[src/rtl/fifo_symbol_scheduler_pkg.sv]
`default_nettype none
//==============================================================================
// Module  : fifo_symbol_scheduler_pkg
// Brief   : Modulation codes, scheduler state type and bits-per-symbol decode.
// Rev     : 1.0  initial release
//==============================================================================
package fifo_symbol_scheduler_pkg;

    localparam logic [1:0] MOD_BPSK  = 2'd0;
    localparam logic [1:0] MOD_QPSK  = 2'd1;
    localparam logic [1:0] MOD_16QAM = 2'd2;

    typedef enum logic [1:0] {
        IDLE  = 2'd0,
        FETCH = 2'd1,
        READY = 2'd2
    } state_t;

    // The reserved code 3 falls back to BPSK.
    function automatic logic [2:0] bps_decode(input logic [1:0] mod_sel);
        case (mod_sel)
            MOD_QPSK:  return 3'd2;
            MOD_16QAM: return 3'd4;
            default:   return 3'd1;
        endcase
    endfunction

endpackage
`default_nettype wire

[src/rtl/fifo_symbol_scheduler_if.sv]
`default_nettype none
//==============================================================================
// Module  : fifo_symbol_scheduler_if
// Brief   : Control, FIFO read port and symbol output bundle of the scheduler.
// Rev     : 1.0  initial release
//==============================================================================
interface fifo_symbol_scheduler_if #(
    parameter int MAX_BPS = 4
);
    logic               en;
    logic [1:0]         mod_sel;
    logic               fifo_bEmpty;
    logic               fifo_dOut;
    logic               fifo_rEN;
    logic [MAX_BPS-1:0] sym_out;
    logic               sym_valid;
    logic               underrun;
    logic               busy;

    modport master (
        output en, mod_sel, fifo_bEmpty, fifo_dOut,
        input  fifo_rEN, sym_out, sym_valid, underrun, busy
    );

    modport slave (
        input  en, mod_sel, fifo_bEmpty, fifo_dOut,
        output fifo_rEN, sym_out, sym_valid, underrun, busy
    );
endinterface
`default_nettype wire

[src/rtl/fifo_symbol_scheduler_sym_tick_gen.sv]
`default_nettype none
//==============================================================================
// Module  : sym_tick_gen
// Brief   : Symbol-slot counter; ticks on the last clock of every slot.
// Rev     : 1.0  initial release
//==============================================================================
module sym_tick_gen #(
    parameter int SYM_PERIOD = 8
) (
    input  wire logic CLK,
    input  wire logic RST,
    input  wire logic i_clr,
    input  wire logic i_run,
    output logic      o_tick
);
    localparam int             C_W    = $clog2(SYM_PERIOD);
    localparam logic [C_W-1:0] C_LAST = C_W'(SYM_PERIOD - 1);

    logic [C_W-1:0] r_count;

    always_ff @(posedge CLK or negedge RST) begin
        if (!RST) begin
            r_count <= '0;
        end else if (i_clr) begin
            r_count <= '0;
        end else if (i_run) begin
            r_count <= (r_count == C_LAST) ? '0 : r_count + C_W'(1);
        end
    end

    assign o_tick = i_run && (r_count == C_LAST);

endmodule
`default_nettype wire

[src/rtl/fifo_symbol_scheduler.sv]
`default_nettype none
//==============================================================================
// Module  : fifo_symbol_scheduler
// Brief   : Drains a 1-bit FIFO into 1/2/4-bit symbols released once per slot.
// Rev     : 1.0  initial release
//==============================================================================
module fifo_symbol_scheduler
    import fifo_symbol_scheduler_pkg::*;
#(
    parameter int SYM_PERIOD = 8,
    parameter int MAX_BPS    = 4
) (
    input  wire logic                  CLK,
    input  wire logic                  RST,
    fifo_symbol_scheduler_if.slave     bus
);
    localparam int C_CNT_W = $clog2(MAX_BPS + 1);

    state_t               r_state;
    state_t               w_state_next;
    logic [C_CNT_W-1:0]   r_bps;
    logic [C_CNT_W-1:0]   r_issued;
    logic [C_CNT_W-1:0]   r_got;
    logic [C_CNT_W-1:0]   w_got_next;
    logic [MAX_BPS-1:0]   r_shreg;
    logic [MAX_BPS-1:0]   r_sym_out;
    logic                 r_rd_pend;
    logic                 r_sym_valid;
    logic                 r_underrun;
    logic                 w_tick;
    logic                 w_start;
    logic                 w_release;
    logic                 w_underrun;
    logic                 w_rd_en;

    sym_tick_gen #(
        .SYM_PERIOD (SYM_PERIOD)
    ) u_tick (
        .CLK    (CLK),
        .RST    (RST),
        .i_clr  (w_start),
        .i_run  (r_state != IDLE),
        .o_tick (w_tick)
    );

    always_ff @(posedge CLK or negedge RST) begin
        if (!RST) r_state <= IDLE;
        else      r_state <= w_state_next;
    end

    // Completion is judged on the bit count including this cycle's capture,
    // so a tick coinciding with the last bit does not raise underrun.
    always_comb begin
        w_state_next = r_state;
        w_start      = 1'b0;
        w_release    = 1'b0;
        w_underrun   = 1'b0;
        w_rd_en      = 1'b0;
        w_got_next   = r_got + C_CNT_W'(r_rd_pend);
        case (r_state)
            IDLE: begin
                if (bus.en) begin
                    w_state_next = FETCH;
                    w_start      = 1'b1;
                end
            end
            FETCH: begin
                if (!bus.en) begin
                    w_state_next = IDLE;
                end else begin
                    w_rd_en = !bus.fifo_bEmpty && (r_issued < r_bps);
                    if (w_got_next == r_bps) w_state_next = READY;
                    else if (w_tick)         w_underrun   = 1'b1;
                end
            end
            READY: begin
                if (!bus.en) begin
                    w_state_next = IDLE;
                end else if (w_tick) begin
                    w_state_next = FETCH;
                    w_release    = 1'b1;
                end
            end
            default: w_state_next = IDLE;
        endcase
    end

    // The shift register is cleared at every symbol start, so bits above
    // the active symbol width are already zero when it is released.
    always_ff @(posedge CLK or negedge RST) begin
        if (!RST) begin
            r_bps       <= '0;
            r_issued    <= '0;
            r_got       <= '0;
            r_shreg     <= '0;
            r_sym_out   <= '0;
            r_rd_pend   <= 1'b0;
            r_sym_valid <= 1'b0;
            r_underrun  <= 1'b0;
        end else begin
            r_sym_valid <= w_release;
            r_underrun  <= w_underrun;
            r_rd_pend   <= w_rd_en;
            if (w_start) r_bps <= C_CNT_W'(bps_decode(bus.mod_sel));
            if (w_release) r_sym_out <= r_shreg;
            if (w_start || w_release) begin
                r_issued <= '0;
                r_got    <= '0;
                r_shreg  <= '0;
            end else begin
                if (w_rd_en) r_issued <= r_issued + C_CNT_W'(1);
                if (r_rd_pend) begin
                    r_shreg <= {r_shreg[MAX_BPS-2:0], bus.fifo_dOut};
                    r_got   <= w_got_next;
                end
            end
        end
    end

    assign bus.fifo_rEN  = w_rd_en;
    assign bus.sym_out   = r_sym_out;
    assign bus.sym_valid = r_sym_valid;
    assign bus.underrun  = r_underrun;
    assign bus.busy      = (r_state != IDLE);

endmodule
`default_nettype wire

[src/flat_wrapper.sv]
// flat-port wrapper written by rule: the top's interface ports become plain ports
module fifo_symbol_scheduler_flat import fifo_symbol_scheduler_pkg::*;
#(
    parameter int SYM_PERIOD = 8,
    parameter int MAX_BPS    = 4
)
  (CLK, RST, bus_en, bus_mod_sel, bus_fifo_bEmpty, bus_fifo_dOut, bus_fifo_rEN, bus_sym_out, bus_sym_valid, bus_underrun, bus_busy);
  fifo_symbol_scheduler_if #(.MAX_BPS(MAX_BPS)) bus_i ();
  input  wire logic CLK;
  input  wire logic RST;
  input wire logic [$bits(bus_i.en)-1:0] bus_en;
  input wire logic [$bits(bus_i.mod_sel)-1:0] bus_mod_sel;
  input wire logic [$bits(bus_i.fifo_bEmpty)-1:0] bus_fifo_bEmpty;
  input wire logic [$bits(bus_i.fifo_dOut)-1:0] bus_fifo_dOut;
  output wire logic [$bits(bus_i.fifo_rEN)-1:0] bus_fifo_rEN;
  output wire logic [$bits(bus_i.sym_out)-1:0] bus_sym_out;
  output wire logic [$bits(bus_i.sym_valid)-1:0] bus_sym_valid;
  output wire logic [$bits(bus_i.underrun)-1:0] bus_underrun;
  output wire logic [$bits(bus_i.busy)-1:0] bus_busy;
  assign bus_i.en = bus_en;
  assign bus_i.mod_sel = bus_mod_sel;
  assign bus_i.fifo_bEmpty = bus_fifo_bEmpty;
  assign bus_i.fifo_dOut = bus_fifo_dOut;
  assign bus_fifo_rEN = bus_i.fifo_rEN;
  assign bus_sym_out = bus_i.sym_out;
  assign bus_sym_valid = bus_i.sym_valid;
  assign bus_underrun = bus_i.underrun;
  assign bus_busy = bus_i.busy;
  fifo_symbol_scheduler #(.SYM_PERIOD(SYM_PERIOD), .MAX_BPS(MAX_BPS)) u_core (.CLK(CLK), .RST(RST), .bus(bus_i));
endmodule
[config.mk]
export PLATFORM = asap7
export DESIGN_NAME = fifo_symbol_scheduler_flat
export DESIGN_NICKNAME = d
export VERILOG_FILES = /design/src/rtl/fifo_symbol_scheduler_pkg.sv /design/src/rtl/fifo_symbol_scheduler_if.sv /design/src/rtl/fifo_symbol_scheduler_sym_tick_gen.sv /design/src/rtl/fifo_symbol_scheduler.sv /design/src/flat_wrapper.sv
export SDC_FILE = /design/constraint.sdc
export NUM_CORES = 1
export LEC_CHECK = 0
export CAP_MARGIN = 20
export CELL_PAD_IN_SITES_DETAIL_PLACEMENT = 1
export CELL_PAD_IN_SITES_GLOBAL_PLACEMENT = 1
export CORE_ASPECT_RATIO = 2
export CORE_UTILIZATION = 52
export CORNER = TC
export CTS_BUF_LIST = BUFx8_ASAP7_75t_R
export DETAILED_ROUTE_END_ITERATION = 7
export DONT_BUFFER_PORTS = 1
export GPL_TIMING_DRIVEN = 0
export PLACE_DENSITY_LB_ADDON = 0.25
export SLEW_MARGIN = 20
export SYNTH_ARGS = -nofsm -noshare
export SYNTH_HDL_FRONTEND = slang
export SYNTH_SLANG_ARGS = --single-unit
[constraint.sdc]
# times in ps, capacitances in fF
create_clock -name CLK -period 343 [get_ports CLK]
set_clock_uncertainty 20 [all_clocks]
set_input_delay 34.3 -clock CLK [delete_from_list [all_inputs] [get_ports CLK]]
set_output_delay 34.3 -clock CLK [all_outputs]
set_load 2 [all_outputs]
Yosys cells after proc, flatten, opt, wreduce, memory -nomap -nowiden
Cells that the tools add are included.

Reduce and logical (&&, ||, !) cells: 10. $add $sub $neg: 3. Eq/ne operators: 9. $lt $le $gt $ge: 1. Mux-type cells: 26.

Operators with widths (number): $mux 3 (7); $mux 1 (10); $mux 2 (5); $mux 4 (2); $reduce_bool 2->1 (4); $add 3x1->3 const B (2); $pmux 2 s3 (1); $pmux 3 s2 (1); $eq 2x1->1 const B (2); $eq 2x2->1 const B (2); $add 3x1->3 (1); $eq 3x3->1 (1); $eq 3x3->1 const B (1); $lt 3x3->1 (1); $ne 3x2->1 const B (1); $ne 3x3->1 const B (1); $reduce_and 3->1 (1); $logic_and 1x1->1 (2); $logic_not 2->1 (1); $ne 2x2->1 const B (1); $logic_not 1->1 (1); $logic_or 1x1->1 (1).

Logic and storage cells: 59. Input port bits: 7. Register bits: 25.

Depth between registers and ports, before layout
Depth after elaboration: 7. Depth in mapped cells: 6. Depth with buffers taken out: 5.

By module
From an unflattened synthesis, not the netlist that was laid out.

Cell total of the unflattened synthesis: 128. Area, all modules: 18.837 µm².

Modules (own cells, without submodules): fifo_symbol_scheduler (seq. area each 8.340 µm², cells each 112, area an instance 16.432 µm², instances 1); sym_tick_gen (seq. area each 1.137 µm², cells each 16, area an instance 2.406 µm², instances 1).

Worst setup path before layout
Ideal clock, no wire load.

Path type: register to register. From: reg u_core.r_bps[0]. To: reg u_core.r_issued[1]. Data arrival time: 215.5 ps. Data required time: 303.1 ps. Setup slack: 87.6 ps. Setup time: 19.9 ps. Stages on the path, launching flop included: 7. Cell sequence: DFFASRHQNx1 > INVx2 > OA211x2 > OA211x2 > BUFx6f > NAND3x2 > AND3x2.

Cells in the longest elaborated chain, start to end: 5.

Ends and longest elaborated chain: start: declaration (RTL line fifo_symbol_scheduler.sv:21) `logic [C_CNT_W-1:0] r_bps;`; start signal: assignment (RTL line fifo_symbol_scheduler.sv:104) `if (w_start) r_bps <= C_CNT_W'(bps_decode(bus.mod_sel));`; $lt 3x3->1 (RTL line fifo_symbol_scheduler.sv:71) `w_rd_en = !bus.fifo_bEmpty && (r_issued < r_bps);`; $logic_and 1x1->1 (RTL line fifo_symbol_scheduler.sv:71); $mux 1 (RTL line fifo_symbol_scheduler.sv:68) `if (!bus.en) begin`; $mux 1 (RTL line fifo_symbol_scheduler.sv:60) `case (r_state)`; named net bus_fifo_rEN (RTL line flat_wrapper.sv:15) `output wire logic [$bits(bus_i.fifo_rEN)-1:0] bus_fifo_rEN;`; $reduce_bool 2->1 (no source line); end signal: assignment (RTL line fifo_symbol_scheduler.sv:111) `if (w_rd_en) r_issued <= r_issued + C_CNT_W'(1);`; end: declaration (RTL line fifo_symbol_scheduler.sv:22) `logic [C_CNT_W-1:0] r_issued;`.

The timed path passes the listed nets, and every way through them passes these cells. A chain may end at the register's enable or synchronous reset.

Final worst setup path
From: reg u_core.r_bps[0]. To: out bus_fifo_rEN.

Cells in the longest elaborated chain, start to end: 4.

Ends and longest elaborated chain (RTL line): $lt 3x3->1 (fifo_symbol_scheduler.sv:71); $logic_and 1x1->1 (fifo_symbol_scheduler.sv:71); $mux 1 (fifo_symbol_scheduler.sv:68); $mux 1 (fifo_symbol_scheduler.sv:60); end: declaration (flat_wrapper.sv:15).

Every way passes these cells.

==> impl_metrics.toml <==
[floorplan]
start_util = 0.535
fp.dieW_um = 6.26
io_pins = 15
rows = 31
core_sq_um = 35.3
die_area_sq_um = 65.8
die_y_um = 10.5

[global_routing]
grt_pass1_vias = 1208
grt.total_usage = 0.0677
grt_overflow_total = 0
grt_pass1_wl_um = 551
grt_start_max_net_pins = 26

[clocking]
clock_sinks = 25
clk_pin_slew_ps = 17
numCtsBuffers = 3
htree_levels = 1
cts_buffer_depth = 2
tritoncts = "built"
clk_latency_ps = 46
cts-root-buf = "BUFx8"
cts_resized = 0

[synthesis]
synth_comb_area_leader = "simple AND/OR/NAND/NOR gates"
synthSimpleGateAreaFrac = 0.191
ys_seq_elements = 25
syn_inst = 128
synth_compound_area_frac = 0.171
syn_area_sq_um = 18.9
ys_seq_area_frac = 0.503
yosysWarnings = 1
synth.avg_cell_area_sq_um = 0.147
synth_cell_types = 27
synth-xor-area-share = 0.0603
synthAdderAreaFrac = 0

[cells_and_area]
fin_nets = 173
diodes = 0
area_delta_synth_final_pct = 21.7
drive_gt1_frac = 0.285
fin_util = 0.651
fill_cells = 266

[placement]
post-place-ws_ps = 74.1
dp_hpwl_um = 267
port_buffers = 0
gp_congestion = 0.506

[sta]
post-route-period-util = 0.837
setup_ws_ps = 56.0
slew_headroom = 0.661
finalSetupViolations = 0
rsz0062_at_grt = "false"
min_period_ps = 287
tns_ps = 0
max_freq_mhz = 3480
maxSlewViolCount = 0
final-hold-violation-count = 0
worstMarginPinSlew_ps = 108

[pwr]
p_per_area_mw_per_mm2 = 14200
p_leak_nw = 14.7
vdd_drop_max_mv = 3.56

[worst_setup_path]
crit_path_frequent_cell = "OA211x2"
path_cells = "INVx2 -> OA211x2 -> OA211x2 -> BUFx6f"
crit_arrival_ps = 233
cp-end-kind = "output pin"
cp.required_ps = 289
setup.worst_path.start_class = "flop"
cpPeakStageDelay_ps = 76
cp_max_fo = 5
critical_path_class = "reg2out"
critical-path-slowest-cell = "DFFASRHQNx1"

[route]
vias = 1218
drc = 0
ant_nets = 0
via_per_inst = 5.37
drt-total-wl_um = 344
wire_per_inst_um = 1.52
dr.pass1.iters = 2
drtIter0Drc = 28

[worst_hold_path]
min_path_type = "in2reg"

[outcome]
run_status = "completed"

[flow_run]
maxCapViolCount = 0
-- registers in the layout, summed over array words and instances (netlist names) --
name / count
u_core.bus.sym_valid: 1
u_core.r_bps: 3
u_core.u_tick.r_count: 3
u_core.r_state: 2
u_core.bus.sym_out: 4
u_core.bus.underrun: 1
u_core.r_got: 3
u_core.r_rd_pend: 1
u_core.r_issued: 3
u_core.r_shreg: 4
-- logic make-up (layout without fill, tap and decap cells) --
logic type                after synthesis  after routing
AOI/OAI and AO/OA                      30             30
xor gates and xnor gates                7              7
buffers and inverters                  27             40
DFF                                    25             25
other                                   1             25
and+or+nand+nor                        38             38
-- what timing repair did --
action	CTS	global route
endpoints found under the hold margin	32	4
setup buffers	0	0
hold buffers	8	1
setup endpoints to repair	0	0
-- per-layer routing --
layer / track usage / up-vias / routed length, um / part of all wire
M2: 0.114 / 696 / 96 / 0.28
M6: 0 / 0 / 0 / 0
M7: 0 / - / 0 / 0
M4: 0.0159 / 14 / 23 / 0.067
M5: 0.0195 / 0 / 10 / 0.029
M1: - / 457 / - / -
M3: 0.170 / 51 / 214 / 0.62
-- critical path: cells and delay by family (launching register included) --
kind / cells / cell delay, ps
flops: 1 / 76
buf+inv: 2 / 37
compound gates: 2 / 73
-- cells in the final DEF (no fill, tap or decap) --
master       count
AND2x2           8
NOR2x1           4
AOI21x1          2
OA22x2           1
BUFx3            1
INVx1           24
OA211x2          6
XOR2x2           2
XNOR2x2          4
NAND2x1          9
OAI21x1          5
NAND3x2          1
AO21x1           8
OR2x2            1
BUFx6f           1
AO22x1           1
OA21x2           6
OR3x1            8
DFFASRHQNx1     25
BUFx8            3
NOR2x2           1
INVx2            1
XNOR2x1          1
AO32x1           1
TIEHIx1         25
AND3x2           1
BUFx2           10
AND3x1           5
-- per-stage QoR --
stage	hold WS, ps	instance area, sq um	total power, mW	instances
6_report	1.48	22.9	0.327	227
5_1_grt	1.85	22.9	0.337	227
4_1_cts	0.208	22.9	0.327	226
3_5_place_dp	-6.27	21.7	0.266	214
3_3_place_gp	-6.48	21.7	0.261	214
2_1_floorplan	-6.86	19.9	0.248	152
-- worst paths after layout --
check                                   startpoint                     to  slack [ps]  depth (start not counted)
worst min-delay path                bus_mod_sel[0]        u_core.r_bps[1]           1                          3
min in group asynchronous                      RST  u_core.bus.sym_out[1]          14                          3
worst min register to register  u_core.r_issued[2]     u_core.r_issued[2]          43                          1
worst max-delay path               u_core.r_bps[0]           bus_fifo_rEN          56                          4
max in group asynchronous                      RST      u_core.r_state[0]         265                          3
worst max register to register     u_core.r_bps[0]     u_core.r_issued[1]          72                          6
-- synth_stat cells, drive strengths merged --
cell       instances  area share
AND2               8       0.037
AND3               6       0.029
AO21               8       0.037
AO22               1      0.0070
AO32               1      0.0062
AOI21              2       0.012
BUF                3       0.016
DFFASRHQN         25        0.50
INV               24       0.056
NAND2              9       0.042
NAND3              1       0.015
NOR2               5       0.026
OA21               6       0.032
OA211              6       0.037
OA22               1      0.0077
OAI21              5       0.031
OR2                1      0.0046
OR3                8       0.037
TIEHI              1      0.0023
XNOR2              5       0.043
XOR2               2       0.017
-- where the power goes --
group | internal, mW | switching (mW)
Combinational | 0.0683 | 0.0723
Clock | 0.0305 | 0.0262
Sequential | 0.101 | 0.0282
Total | 0.200 | 0.127
-- area by class of cell --
| class | count | area (sq um) | share of cell area |
|---|---|---|---|
| inverters | 24 | 1.06 | 0.0464 |
| plain buffers | 3 | 0.306 | 0.0134 |
| tie cells | 25 | 1.09 | 0.0477 |
| clock inverters | 1 | 0.0437 | 0.00191 |
| repair buffers | 9 | 0.656 | 0.0286 |
| clock buffers | 3 | 0.525 | 0.0229 |
| flip-flops and latches | 25 | 9.48 | 0.413 |
| well taps | 62 | 1.81 | 0.0788 |
| multi-input cells | 75 | 7.96 | 0.347 |
No activity file was read; power rests on OpenSTA's default activity.
